`config.mk`:
```
export PLATFORM = ihp-sg13g2
export DESIGN_NAME = wb_commit_fifo
export DESIGN_NICKNAME = d
export VERILOG_FILES = /design/src/rtl/wb_commit_fifo.sv
export SDC_FILE = /design/constraint.sdc
export NUM_CORES = 1
export LEC_CHECK = 0
export ABC_CLOCK_PERIOD_IN_PS = 2100
export BUFFER_PORTS_ARGS = -buffer_cell sg13g2_buf_2
export CORE_MARGIN = 24
export CORE_UTILIZATION = 45
export DETAILED_ROUTE_END_ITERATION = 8
export GPL_TIMING_DRIVEN = 0
export PLACE_DENSITY = 0.67
export SYNTH_ARGS = -nofsm -noshare
export SYNTH_HDL_FRONTEND = slang
export SYNTH_SLANG_ARGS = --single-unit
```
`constraint.sdc`:
```
create_clock -name clk -period 2.1 [get_ports clk]
set_input_delay 0.42 -clock clk [delete_from_list [all_inputs] [get_ports clk]]
set_output_delay 0.42 -clock clk [all_outputs]
set_load 0.05 [all_outputs]
```
`src/rtl/wb_commit_fifo.sv`:
```
// wb_commit_fifo: DEPTH-entry MEM->WB commit buffer carrying CH register
// writeback channels per beat, with a valid/ready handshake on both sides.
// The global rdy input freezes all state. The flush input discards all
// stored entries.
// Optional build macro WB_COMMIT_FWD_EN adds a combinational forwarding
// search over the occupied entries (ports fwd_addr, fwd_hit, fwd_data).
module wb_commit_fifo #(
  parameter int DATA_W = 32,
  parameter int ADDR_W = 5,
  parameter int CH     = 1,
  parameter int DEPTH  = 2
) (
  input  logic                         clk,
  input  logic                         rst,
  input  logic                         rdy,
  input  logic                         flush,
  input  logic                         in_valid,
  output logic                         in_ready,
  input  logic [CH*DATA_W-1:0]         in_data,
  input  logic [CH*ADDR_W-1:0]         in_addr,
  input  logic [CH-1:0]                in_we,
  output logic                         wb_valid,
  input  logic                         wb_ready,
  output logic [CH*DATA_W-1:0]         wb_data,
  output logic [CH*ADDR_W-1:0]         wb_addr,
  output logic [CH-1:0]                wb_we,
  output logic [$clog2(DEPTH+1)-1:0]   count
`ifdef WB_COMMIT_FWD_EN
  ,
  input  logic [ADDR_W-1:0]            fwd_addr,
  output logic                         fwd_hit,
  output logic [DATA_W-1:0]            fwd_data
`endif
);

  localparam int PW = $clog2(DEPTH);
  localparam int CW = $clog2(DEPTH+1);

  logic [CH*DATA_W-1:0] mem_data [DEPTH];
  logic [CH*ADDR_W-1:0] mem_addr [DEPTH];
  logic [CH-1:0]        mem_we   [DEPTH];

  logic [PW-1:0] rd_ptr;
  logic [PW-1:0] wr_ptr;
  logic [CH-1:0] in_we_filt;
  logic          push;
  logic          pop;

  // Handshake flags depend only on the registered count, rdy and rst.
  // A full buffer refuses a push even when a pop happens in the same cycle.
  assign in_ready = ~rst & rdy & (count < CW'(DEPTH));
  assign wb_valid = ~rst & rdy & (count != '0);
  assign push     = in_valid & in_ready;
  assign pop      = wb_valid & wb_ready;

  // Head entry is presented only while valid. Otherwise it reads as zeros.
  assign wb_data = wb_valid ? mem_data[rd_ptr] : '0;
  assign wb_addr = wb_valid ? mem_addr[rd_ptr] : '0;
  assign wb_we   = wb_valid ? mem_we[rd_ptr]   : '0;

  // Writes to x0 are dropped at the input by clearing their enable.
  always_comb begin
    // NOTE: every always_comb output gets a default first, so that no latch is inferred.
    in_we_filt = '0;
    for (int c = 0; c < CH; c++) begin
      in_we_filt[c] = in_we[c] & (in_addr[c*ADDR_W +: ADDR_W] != '0);
    end
  end

  // Pointer and occupancy control: rst, then rdy hold, then flush, then push/pop.
  always_ff @(posedge clk) begin
    // NOTE: sequential state uses non-blocking assignments only, so every
    // register samples pre-edge values regardless of statement order.
    if (rst) begin
      count  <= '0;
      rd_ptr <= '0;
      wr_ptr <= '0;
    end else if (rdy) begin
      if (flush) begin
        count  <= '0;
        rd_ptr <= wr_ptr;
      end else begin
        if (push) wr_ptr <= wr_ptr + PW'(1);
        if (pop)  rd_ptr <= rd_ptr + PW'(1);
        case ({push, pop})
          2'b10:   count <= count + CW'(1);
          2'b01:   count <= count - CW'(1);
          default: count <= count;
        endcase
      end
    end
  end

  // Entry storage. A flushed push is never written.
  always_ff @(posedge clk) begin
    // NOTE: the storage array has no reset. The pointers and count alone
    // decide which entries are live, so stale contents are never visible.
    if (push && !flush) begin
      mem_data[wr_ptr] <= in_data;
      mem_addr[wr_ptr] <= in_addr;
      mem_we[wr_ptr]   <= in_we_filt;
    end
  end

`ifdef WB_COMMIT_FWD_EN
  // Forwarding search from the oldest to the youngest entry and from the
  // lowest to the highest channel. A later match overrides an earlier one,
  // so the youngest entry and then the highest channel wins.
  always_comb begin
    logic [PW-1:0] idx;
    fwd_hit  = 1'b0;
    fwd_data = '0;
    idx      = '0;
    for (int j = 0; j < DEPTH; j++) begin
      idx = rd_ptr + PW'(j);
      if (j < int'(count)) begin
        for (int c = 0; c < CH; c++) begin
          if (mem_we[idx][c] && (fwd_addr != '0) &&
              (mem_addr[idx][c*ADDR_W +: ADDR_W] == fwd_addr)) begin
            fwd_hit  = 1'b1;
            fwd_data = mem_data[idx][c*DATA_W +: DATA_W];
          end
        end
      end
    end
  end
`endif

endmodule

```
* Word-level counts from Yosys, hierarchy flattened
Memories as Yosys holds them, arrays and structs flattened. A register that Yosys moved wholly into a read port is not among the register bits.
Index checks and enable logic that the tools add are counted.
Widths: inputs -> output; s select.
** Word-level totals
- Flip-flop bits (word level) :: 4
- Bits in writable memories :: 76
- Bits of input ports :: 44
- Memories :: 3
** Cells by class
- $add $sub $neg :: 4
- $lt $le $gt $ge :: 1
- Eq/ne operators :: 2
- Mux-type cells :: 15
- Bitwise gates (word level) :: 8
- Reduce and logical (&&, ||, !) cells :: 9
** Memory list
- mem_data :: words 2, bits a word 32, rd ports 1, clocked after memory_dff 1, write ports 1, line 39 : logic [CH*DATA_W-1:0] mem_data [DEPTH];
- mem_addr :: words 2, bits a word 5, rd ports 1, clocked after memory_dff 1, write ports 1, line 40 : logic [CH*ADDR_W-1:0] mem_addr [DEPTH];
- mem_we :: words 2, bits a word 1, rd ports 1, clocked after memory_dff 1, write ports 1, line 41 : logic [CH-1:0] mem_we [DEPTH];
** Operators by type and width (count)
- $mux 32 :: 1
- $mux 1 :: 11
- $and 1x1->1 :: 6
- $mux 5 :: 1
- $reduce_bool 5->1 :: 1
- $pmux 2 s2 :: 1
- $reduce_and 2->1 :: 2
- $reduce_bool 2->1 :: 2
- $reduce_and 3->1 :: 1
- $reduce_bool 3->1 :: 1
- $add 1x1->1 const B :: 2
- $add 2x1->2 const B :: 1
- $eq 2x1->1 const B :: 1
- $eq 2x2->1 const B :: 1
- $lt 2x2->1 const B :: 1
- $mux 2 :: 1
- $not 1->1 :: 2
- $sub 2x1->2 const B :: 1
- $logic_and 1x1->1 :: 1
- $logic_not 1->1 :: 1

* Logic depth before layout (Yosys ltp)
Gate-level depths: netlist (run 1).
- Depth in word-level cells :: 8
- Gate-level depth with buffers :: 6
- Gate-level depth less buffers :: 5

* Least setup slack after synthesis (run 1)
No wires, ideal clock.
- Kind :: input to output
- Start point :: in rst
- End point :: out wb_data[10]
- Data arrival time :: 1.289 ns
- Slack :: 0.391 ns
- Cell stages on the path :: 6
- Cells stage by stage :: nand2b_1 -> a21o_1 -> buf_1 -> buf_2 -> buf_1 -> nor2_1
** On the way
- Longest elaborated chain between the ends :: 4
** Ends and longest elaborated chain
- from (decl) :: line 14 : input logic rst,
- $not 1->1 :: line 52 : assign wb_valid = ~rst & rdy & (count != '0);
- $and 1x1->1 (2 in series) :: line 52
- $mux 32 :: line 57 : assign wb_data = wb_valid ? mem_data[rd_ptr] : '0;
- to (decl) :: line 24 : output logic [CH*DATA_W-1:0] wb_data,
Every way passes these cells.

* Final worst setup path (run 1)
- Start point :: in rdy
- End point :: out wb_data[12]
** On the way
- Longest elaborated chain between the ends :: 3
** Ends and longest elaborated chain
- from (decl) :: line 15 : input logic rdy,
- $and 1x1->1 (2 in series) :: line 52
- $mux 32 :: line 57
Every way passes these cells.

==> results of run 1 <==
-- cell families after synthesis --
family | Yosys count | share of synthesized area, %
simple gates | 95 | 11.81
compound gates | 50 | 6.723
buf+inv | 30 | 4.387
flops | 81 | 56.78
other cells | 1 | 0.1038
mux | 77 | 19.99
xor+xnor | 1 | 0.2077
-- worst max path at each step --
| stage | from | end | slack [ns] |
|---|---|---|---|
| floorplan | rst | wb_data[10] | 0.39 |
| global placement | rst | wb_data[2] | 0.17 |
| detailed placement | rdy | wb_data[2] | -0.15 |
| CTS | count[1] | wb_data[2] | 0.02 |
| global route | count[1] | wb_data[12] | 0.05 |
| finish | rdy | wb_data[12] | 0.18 |
-- sequential cells by signal, summed over array words and instances (netlist names), named ones only --
signal    cells
count         2
mem_addr     10
mem_data     64
mem_we        2
rd_ptr        1
wr_ptr        1
-- worst max-delay path, delay by kind of cell --
kind	cells	cell delay [ns]
buffers and inverters	7	0.75
and+or+nand+nor	2	0.17
AOI/OAI and AO/OA	1	0.18
-- Yosys cell counts (all sizes together) --
cell / n
nand3: 2
nand3b: 2
a21o: 4
buf: 22
nor4: 2
tiehi: 1
inv: 8
nand2b: 4
a22oi: 1
o21ai: 4
a21oi: 41
or4: 1
nor3: 2
xnor2: 1
nor2b: 40
mux2: 77
dfrbpq: 81
and2: 1
nor2: 41
-- metrics by stage --
step	power [W]	instances	hold slack [ns]	util, %	setup TNS, ns
3_3_place_gp	0.002955	500	0.3059	55.47	0
3_5_place_dp	0.002981	522	0.3073	56.53	-3.542
2_1_floorplan	0.002863	415	0.2968	-	0
4_1_cts	0.004010	554	0.2563	59.83	0
6_report	0.003990	553	0.2695	60.55	0
5_1_grt	0.004153	553	0.2454	60.55	0
-- cells in the final DEF, fill, tap and decap left out --
master	count
nand3b_1	2
nor2_1	40
and2_1	1
dfrbpq_1	81
o21ai_1	4
mux2_1	77
buf_4	6
nor4_2	2
buf_2	88
buf_1	23
a22oi_1	1
nand3_1	2
nor2b_1	40
xnor2_1	1
or4_1	1
a21oi_1	41
buf_8	28
nor2_2	1
a21o_1	4
inv_1	23
nor3_1	2
tiehi	81
nand2b_1	4
-- where the power goes --
group | internal [W] | switching (W)
Clock | 0.000596 | 0.000425
Sequential | 0.00246 | 0.0000867
Combinational | 0.000260 | 0.000166
Total | 0.00331 | 0.000678
-- layout make-up --
class,count,share of cell area [%]
Sequential cell,81,43.58
Buffer,21,2.989
Multi-Input combinational cell,223,29.77
Tie cell,81,6.457
Timing Repair Buffer,107,11.52
Inverter,8,0.4783
Clock inverter,15,0.8968
Clock buffer,17,4.304
-- timing repair --
item,CTS,global route
setup endpoints to repair,17,26
gates resized for setup,7,21
cloned,0,0
setup buffers,0,0
-- per-layer routing --
metal | track usage (%) | part of all wire, %
Metal2 | 15.84 | 54
Metal3 | 10.97 | 46
Metal4 | 0 | 0.65
Metal5 | 0 | 0
==> impl_results.md, run 1 <==
- ANT nets after route: 0
- Worst Setup Start Kind: input port
- Fin area: approximately 9000 sq um
- Tapcells: 0
- Worst path cell trace: buf_2, buf_2, nand2b_1, a21o_1, buf_8, buf_4, buf_1, buf_4, nor2_1, buf_2
- Total GRT Usage: around 6.6%
- FILL cells: approximately 800
- Clock Latency Late Sink: 0.34 ns
- CP arrival: approximately 1.5 ns
- CTS tree: done
- Hpwl dp: ~11000 um
- Die Y: around 170 um
- Initial antenna violation count: 0
- Leading area contributor after synthesis: dfrbpq_1
- Endpoints failing hold: 0
- Max cap viols: 0
- R2R Path End: mem_addr[0][3]
- Post-place setup slack: -0.1456 ns
- Ant diodes: 0
- DR WL Metal3: 6375 um
- Crit-path max FO: 8
- Fin Clk Skew: ~0.0029 ns
- Syn Area/Cell: roughly 21 sq um
- Gr ovfl total: 0
- DRC violations left: 0
- CP dominant cell by count: buf_2
- CTS max path bufs: 2
- Pins Over Slew Limit: 0
- Cell area after synthesis: about 7000 sq um
- WHS Path Cells: 2
- DR vias: roughly 2800
- Iter 0 DRT Violations: 84
- Slowest cell on the critical path: a21o_1
- Flop2flop setup slack: between 0.4 and 0.5 ns
- Seq/Total Area, Yosys: 56.78%
- Area growth from synthesis to layout: 30.27%
- # IOs: 86
- CTS Root Buffer Type: buf_4
- RePlAce Congestion: roughly 0.50
- RSZ-0062 raised after global routing: false
- Area contributors post-synth: dfrbpq_1 57%, mux2_1 20%, a21oi_1 5.3%, nor2b_1 5.2%, nor2_1 4.3%
- Hold buffer count at CTS: 0
- FF-to-FF path depth: 7
- Drt first pass iters: 4
- WL Metal2: 7455 um
- Worst Tran Pin Value: 0.2871 ns
- Detail Route Metal4 WL: about 90 um
- Detailed Route WL: ~14000 um
- Final Cycle Share: 91.35%
- Status: finished, violations left
- Nature of the critical path endpoint: output pin
- Failing checks: max-fanout violations
- Max-fanout violation count: 1
- Nets: slightly below 600
- Maximum vdd drop: ~7.7 mV
- Clk pin slew, worst setup/hold paths: ~0.040 ns
- Synth warn: 1
- Die W: between 150 and 200 um
- Share of layout cells above drive strength 1: about 23%
- Slew headroom: 88.55%
- Vias in the first global route: 3172
- # port buffers: 85
- Top cell type's share of synthesized area: a little under three fifths
- H-tree Lvls: 4
- Pwr dens: about 440 nW/um^2
- Die area: 29800 sq um
- Reg area: between 3000 and 4000 sq um
- DR vias/cell: between 5 and 6
- Static Leak: 425.6 nW
- CTS buffer count: 17
- WL/cell: between 20 and 30 um
- Seq cells post-synth: 81
- Total core area: around 15000 sq um
- Area of the multi-input gates: between 2000 and 3000 sq um
- Synth Instances: roughly 340
- Hold Crit Class: in -> reg
- Row cnt: 32
- Slowest stage delay, CP: roughly 0.18 ns
- Tmin final: around 1.9 ns
- Post-DP Area: approximately 8500 sq um
- Synth cell types: 21
- Max frequency: around 520 MHz
- Kind of critical path: in -> out
- WHS Endpoint: count[0]
- Starting Density: 46.48%
- Final WS setup: approximately 0.18 ns
- Critical Path RT: 1.68 ns
- Worst Hold Launch: rst
- CTS Sinks: 81
- # setup viols final: 0
- Largest net degree at the start of global routing: 17
- First-pass GRT wire length: about 21000 um
- Critical register-to-register path startpoint: count[1]
No activity file was read; power rests on OpenSTA's default activity.
==> run 2, diff against run 1 <==
--- a/constraint.sdc
+++ b/constraint.sdc
@@ -3,2 +3,2 @@
 set_output_delay 0.42 -clock clk [all_outputs]
-set_load 0.05 [all_outputs]
+set_load 0.1 [all_outputs]
==> run 2 against run 1 <==
Effect of this change: the flow still finishes with violations (max-fanout violations); worst setup slack lost 0.018 ns; worst hold slack lost 0.00070 ns; count of clock-buffer cells in the layout is the same; register-to-register slack is essentially flat.
==> impl_results.md, run 2 (synthesized netlist as in run 1, its figures left out) <==
- Status: finished, violations left (unchanged)
- Failing checks: max-fanout violations (unchanged)
- RSZ-0062 raised after global routing: false (unchanged)
- Nets: 584 (unchanged)
- Tmin final: 1.936 ns (was 1.918 ns)
- Gr ovfl total: 0 (unchanged)
- Initial antenna violation count: 0 (unchanged)
- Worst path cell trace: buf_2, buf_2, nand2b_1, a21o_1, buf_8, buf_4, buf_1, buf_4, nor2_1, buf_8 (was buf_2, buf_2, nand2b_1, a21o_1, buf_8, buf_4, buf_1, buf_4, nor2_1, buf_2)
- Max cap viols: 0 (unchanged)
- Slowest cell on the critical path: a21o_1 (unchanged)
- DRC violations left: 0 (unchanged)
- Top cell family by delay on the critical path: buffers and inverters (unchanged)
- ANT nets after route: 0 (unchanged)
- DR vias: 2800 (was 2769)
- # setup viols final: 0 (unchanged)
- R2R Path End: mem_addr[0][3] (unchanged)
- CP startpoint: rdy (unchanged)
- RePlAce Congestion: 0.5027 (unchanged)
- CP arrival: 1.52 ns (was 1.50 ns)
- Hold buffer count at CTS: 0 (unchanged)
- Max-fanout violation count: 1 (unchanged)
- Starting Density: 46.48% (unchanged)
- Row cnt: 32 (unchanged)
- Slew headroom: 88.83% (was 88.55%)
- Drt first pass iters: 4 (unchanged)
- Largest net degree at the start of global routing: 17 (unchanged)
- Die Y: 172.6 um (unchanged)
- Critical Path RT: 1.68 ns (about the same)
- Vias in the first global route: 3185 (was 3172)
- Die area: 29800 sq um (unchanged)
- CTS tree: done (unchanged)
- Hold Crit Class: in -> reg (unchanged)
- Die W: 172.6 um (unchanged)
- CTS Sinks: 81 (unchanged)
- Commonest cells after routing, fill and taps aside: 81 x dfrbpq_1, 81 x tiehi, 77 x mux2_1 (was 88 x buf_2, 81 x dfrbpq_1, 81 x tiehi)
- Nature of the critical path endpoint: output pin (unchanged)
- Ant diodes: 0 (unchanged)
- # IOs: 86 (unchanged)
- Kind of critical path: in -> out (unchanged)
- Pins Over Slew Limit: 0 (unchanged)
- Max frequency: 516.5 MHz (was 521.3 MHz)
- Largest regs: mem_data x64, mem_addr x10 (unchanged)
- Max FFs per register: 64 (unchanged)
- Total GRT Usage: 6.626% (was 6.575%)
- H-tree Lvls: 4 (unchanged)
- WL/cell: 25.44 um (was 25.17 um)
- Total core area: 15040 sq um (unchanged)
- Crit-path max FO: 8 (unchanged)
- Fin Clk Skew: 0.002884 ns (was 0.002923 ns)
- Final Cycle Share: 92.19% (was 91.35%)
- Maximum vdd drop: 6.184 mV (was 7.731 mV)
- Clock Latency Late Sink: 0.34 ns (about the same)
- Post-place setup slack: -0.2162 ns (was -0.1456 ns)
- Iter 0 DRT Violations: 86 (was 84)
- Hpwl dp: 10900 um (unchanged)
- CTS max path bufs: 2 (unchanged)
- Final WS setup: 0.1639 ns (was 0.1817 ns)
- Pwr dens: 429.4 nW/um^2 (was 438.3 nW/um^2)
- Setup TNS: 0 ns (unchanged)
- WHS Path Cells: 2 (unchanged)
- Worst Tran Pin Value: 0.2800 ns (was 0.2871 ns)
- Endpoints failing hold: 0 (unchanged)
- Share of layout cells above drive strength 1: 24.77% (was 22.60%)
- CTS Root Buffer Type: buf_4 (unchanged)
- Critical register-to-register path startpoint: count[1] (unchanged)
- Power Total: 0.004021 W (was 0.003990 W)
- DR vias/cell: 5.063 (was 5.007)
- CTS buffer count: 17 (unchanged)
- Detailed Route WL: 14070 um (was 13920 um)
- Static Leak: 419.9 nW (was 425.6 nW)
- Biggest register: mem_data (unchanged)
- CP Buf/Inv Count: 7 (unchanged)
- First-pass GRT wire length: 21560 um (was 21380 um)
- Area growth from synthesis to layout: 33.98% (was 30.27%)
- Flop2flop setup slack: 0.49 ns (was 0.48 ns)
- Tapcells: 0 (unchanged)
- Worst Hold Launch: rst (unchanged)
- # port buffers: 85 (unchanged)
- WHS Endpoint: count[0] (unchanged)
- FF-to-FF path depth: 7 (unchanged)
- Worst Setup Start Kind: input port (unchanged)
- Clk pin slew, worst setup/hold paths: 0.04 ns (about the same)
- Slowest stage delay, CP: 0.18 ns (about the same)
## run 2: cell count changes in the layout (fill, tap and decap cells not counted)
cell | previous run | this run
nor2_2 | 1 | 13
buf_2 | 88 | 70
buf_8 | 28 | 41
nor2_1 | 40 | 28
buf_4 | 6 | 11
## run 2: report_power, final
group	switching [W]	internal [W]
registers	0.0000868	0.00246
logic	0.000194	0.000266
clock network	0.000423	0.000596
## run 2: layout make-up
cell class	instances	area (sq um)
tie	81	587.9
clock inverter	15	81.65
fill	774	5674
timing repair buffer	107	1266
multi-input combinational	223	2754
buffer	21	270.3
sequential	81	3968
inverter	8	43.55
clock buffer	17	391.9
## run 2: how the worst max path moves through the flow
stage | slack, ns | cells past startpoint | endpoint
6_report | 0.16 | 10 | wb_data[14]
5_1_grt | 0.04 | 9 | wb_data[13]
4_1_cts | -0.0007 | 10 | wb_data[12]
3_5_place_dp | -0.22 | 11 | wb_data[2]
3_3_place_gp | 0.1 | 8 | wb_data[2]
2_1_floorplan | -0.04 | 6 | wb_data[10]
## run 2: timing repair
action	4_1_cts	5_1_grt
cloned	0	0
pin swaps	0	0
gates resized for setup	39	32
setup buffers	0	0
endpoints found under the setup margin	28	29
## run 2: metrics by stage
stage                     util [%]  instance area [sq um]  std cells  hold WS, ns
after global placement       55.47                   8341        500       0.3059
after detailed placement     56.53                   8500        522       0.3073
after CTS                    61.16                   9197        554       0.2563
final                        62.27                   9364        553       0.2688
after global routing         62.27                   9364        553       0.2454
after floorplan                  -                   7570        415       0.2968
## run 2: per-layer routing
layer,track usage [%],vias up,wire (um)
Metal2,15.89,1223,7524
Metal5,0,-,0
Metal1,-,1548,-
Metal3,11.12,29,6406
Metal4,0,0,136
==> run 3, diff against run 2 <==
CELL_PAD_IN_SITES_DETAIL_PLACEMENT = 1   (was unset)
CELL_PAD_IN_SITES_GLOBAL_PLACEMENT = 2   (was unset)
CORE_UTILIZATION = 41   (was 45)
PLACE_DENSITY = 0.85   (was 0.67)
==> run 3 against run 2 <==
Effect of this change: the flow still finishes with violations (max-fanout violations); count of clock-buffer cells in the layout did not move; sequential power hardly changed; sequential share of layout area is 0.066 points lower; core utilization fell by 4.7 points; critical path type is now reg -> out; first-iteration DRC count is 8.1% lower; clock skew about the same; final cell count is the same; cell area is 0.15% higher.
==> impl_results.md, run 3 (synthesized netlist as in run 1, its figures left out) <==
- Worst Tran Pin Value: 0.3078 ns (was 0.2800 ns)
- Biggest register: mem_data (unchanged)
- Post-place setup slack: -0.2641 ns (was -0.2162 ns)
- # setup viols final: 0 (unchanged)
- CTS tree: done (unchanged)
- Failing checks: max-fanout violations (unchanged)
- Pwr dens: 430.3 nW/um^2 (was 429.4 nW/um^2)
- Total core area: 16290 sq um (was 15040 sq um)
- FILL cells: 1033 (was 774)
- Max frequency: 513.1 MHz (was 516.5 MHz)
- CP arrival: 1.53 ns (was 1.52 ns)
- CTS buffer count: 17 (unchanged)
- Slowest stage delay, CP: 0.23 ns (was 0.18 ns)
- Row cnt: 33 (was 32)
- First-pass GRT wire length: 23370 um (was 21560 um)
- Max cap viols: 0 (unchanged)
- Setup TNS: 0 ns (unchanged)
- Busiest grt layer: Metal2 (unchanged)
- CTS Root Buffer Type: buf_4 (unchanged)
- Nets: 584 (unchanged)
- Die W: 178.6 um (was 172.6 um)
- Starting Density: 42.91% (was 46.48%)
- RSZ-0062 raised after global routing: false (unchanged)
- Nature of the critical path endpoint: output pin (unchanged)
- Max FFs per register: 64 (unchanged)
- Die Y: 178.6 um (was 172.6 um)
- Hpwl dp: 12020 um (was 10900 um)
- Tapcells: 0 (unchanged)
- # Post-CTS Setup Buffers: 0 (unchanged)
- Slowest cell on the critical path: buf_2 (was a21o_1)
- DR vias: 2802 (was 2800)
- # port buffers: 85 (unchanged)
- Tmin final: 1.949 ns (was 1.936 ns)
- Ant diodes: 0 (unchanged)
- Static Leak: 451.2 nW (was 419.9 nW)
- RePlAce Congestion: 0.5066 (was 0.5027)
- Clk pin slew, worst setup/hold paths: 0.03 ns (was 0.04 ns)
- Gr ovfl total: 0 (unchanged)
- Initial antenna violation count: 0 (unchanged)
- Hold Crit Class: in -> reg (unchanged)
- Clock Latency Late Sink: 0.33 ns (was 0.34 ns)
- Maximum vdd drop: 2.585 mV (was 6.184 mV)
- Total GRT Usage: 6.684% (was 6.626%)
- Metal3 global-route usage: 10.82% (was 11.12%)
- Fin Clk Skew: 0.002905 ns (was 0.002884 ns)
- Commonest cells after routing, fill and taps aside: 81 x dfrbpq_1, 81 x tiehi, 77 x mux2_1 (unchanged)
- WL/cell: 27.52 um (was 25.44 um)
- Endpoints failing hold: 0 (unchanged)
- Drt first pass iters: 4 (unchanged)
- ANT nets after route: 0 (unchanged)
- Vias in the first global route: 3279 (was 3185)
- Largest net degree at the start of global routing: 17 (unchanged)
- Die area: 31880 sq um (was 29800 sq um)
- DR vias/cell: 5.067 (was 5.063)
- Final WS setup: 0.1509 ns (was 0.1639 ns)
- Kind of critical path: reg -> out (was in -> out)
- Iter 0 DRT Violations: 79 (was 86)
- Final Cycle Share: 92.81% (was 92.19%)
- CP dominant cell by count: buf_1
- H-tree Lvls: 4 (unchanged)
- Critical Path RT: 1.68 ns (about the same)
- Slew headroom: 87.72% (was 88.83%)
- Status: finished, violations left (unchanged)
- DRC violations left: 0 (unchanged)
- Crit-path max FO: 8 (unchanged)
- Area growth from synthesis to layout: 34.19% (was 33.98%)
- Detailed Route WL: 15220 um (was 14070 um)
- Global Route Metal4 Usage: 0% (unchanged)
- # IOs: 86 (unchanged)
- Share of layout cells above drive strength 1: 25.50% (was 24.77%)
- CTS max path bufs: 2 (unchanged)
- Largest regs: mem_data x64, mem_addr x10 (unchanged)
- Worst path cell trace: buf_1, buf_1, buf_2, buf_1, buf_4, a21oi_1, nor2_1, buf_2 (was buf_2, buf_2, nand2b_1, a21o_1, buf_8, buf_4, buf_1, buf_4, nor2_1, buf_8)
- CTS Sinks: 81 (unchanged)
- Pins Over Slew Limit: 0 (unchanged)
- Max-fanout violation count: 1 (unchanged)
- GR Metal2 Demand/Resource: 16.54% (was 15.89%)
- Worst Setup Start Kind: register (was input port)
run 3: cell count changes in the layout (fill, tap and decap cells not counted):
| cell | delta |
|---|---|
| nor2_2 | +2 |
| nor2_1 | -2 |
| buf_1 | -2 |
| buf_8 | +1 |
| buf_2 | +3 |
| buf_4 | -2 |
run 3: final cells by class:
type / count / area (sq um) / area share, %
Sequential cell: 81 / 3968 / 42.31
Clock inverter: 15 / 81.65 / 0.8706
Multi-Input combinational cell: 223 / 2762 / 29.44
Timing Repair Buffer: 107 / 1270 / 13.54
Tie cell: 81 / 587.9 / 6.268
Inverter: 8 / 43.55 / 0.4643
Clock buffer: 17 / 391.9 / 4.179
Buffer: 21 / 274.0 / 2.921
run 3: repair_timing:
item / CTS / global route
resized for setup: 50 / 25
endpoints found under the setup margin: 32 / 29
endpoints found under the hold margin: 0 / 0
hold buffers: 0 / 0
run 3: through the flow:
step / power (W) / hold slack (ns) / utilization [%] / instance area (sq um) / instances
global placement: 0.002979 / 0.3060 / 51.21 / 8341 / 500
global route: 0.004191 / 0.2517 / 57.59 / 9379 / 553
finish: 0.004036 / 0.2707 / 57.59 / 9379 / 553
floorplan: 0.002884 / 0.2968 / - / 7570 / 415
detailed placement: 0.003009 / 0.3075 / 52.19 / 8500 / 522
CTS: 0.004049 / 0.2583 / 56.91 / 9268 / 554
run 3: worst max-delay path: cells and delay by family, from the launching register on:
kind	cells	cell delay, ns
buffers and inverters	6	0.88
DFF	1	0.17
AOI/OAI and AO/OA	1	0.07
and+or+nand+nor	1	0.07
run 3: final timing paths:
kind	startpoint	to	slack, ns	depth (start not counted)
setup / recovery	register	wb_data[29]	0.15	8
hold / removal	rst	count[0]	0.27	2
setup reg to reg	count[1]	mem_data[0][20]	0.45	7
hold reg to reg	mem_data[0][19]	mem_data[0][19]	0.32	1
run 3: metal layers:
layer   vias to the layer above  wire (um)
Metal3                        8       6720
Metal5                        -          0
Metal1                     1548          -
Metal2                     1246       8442
Metal4                        0         55
run 3: where the power goes:
group	switching (W)	internal [W]
clock	0.000427	0.000595
combinational	0.000201	0.000266
sequential	0.0000895	0.00246
total	0.000718	0.00332
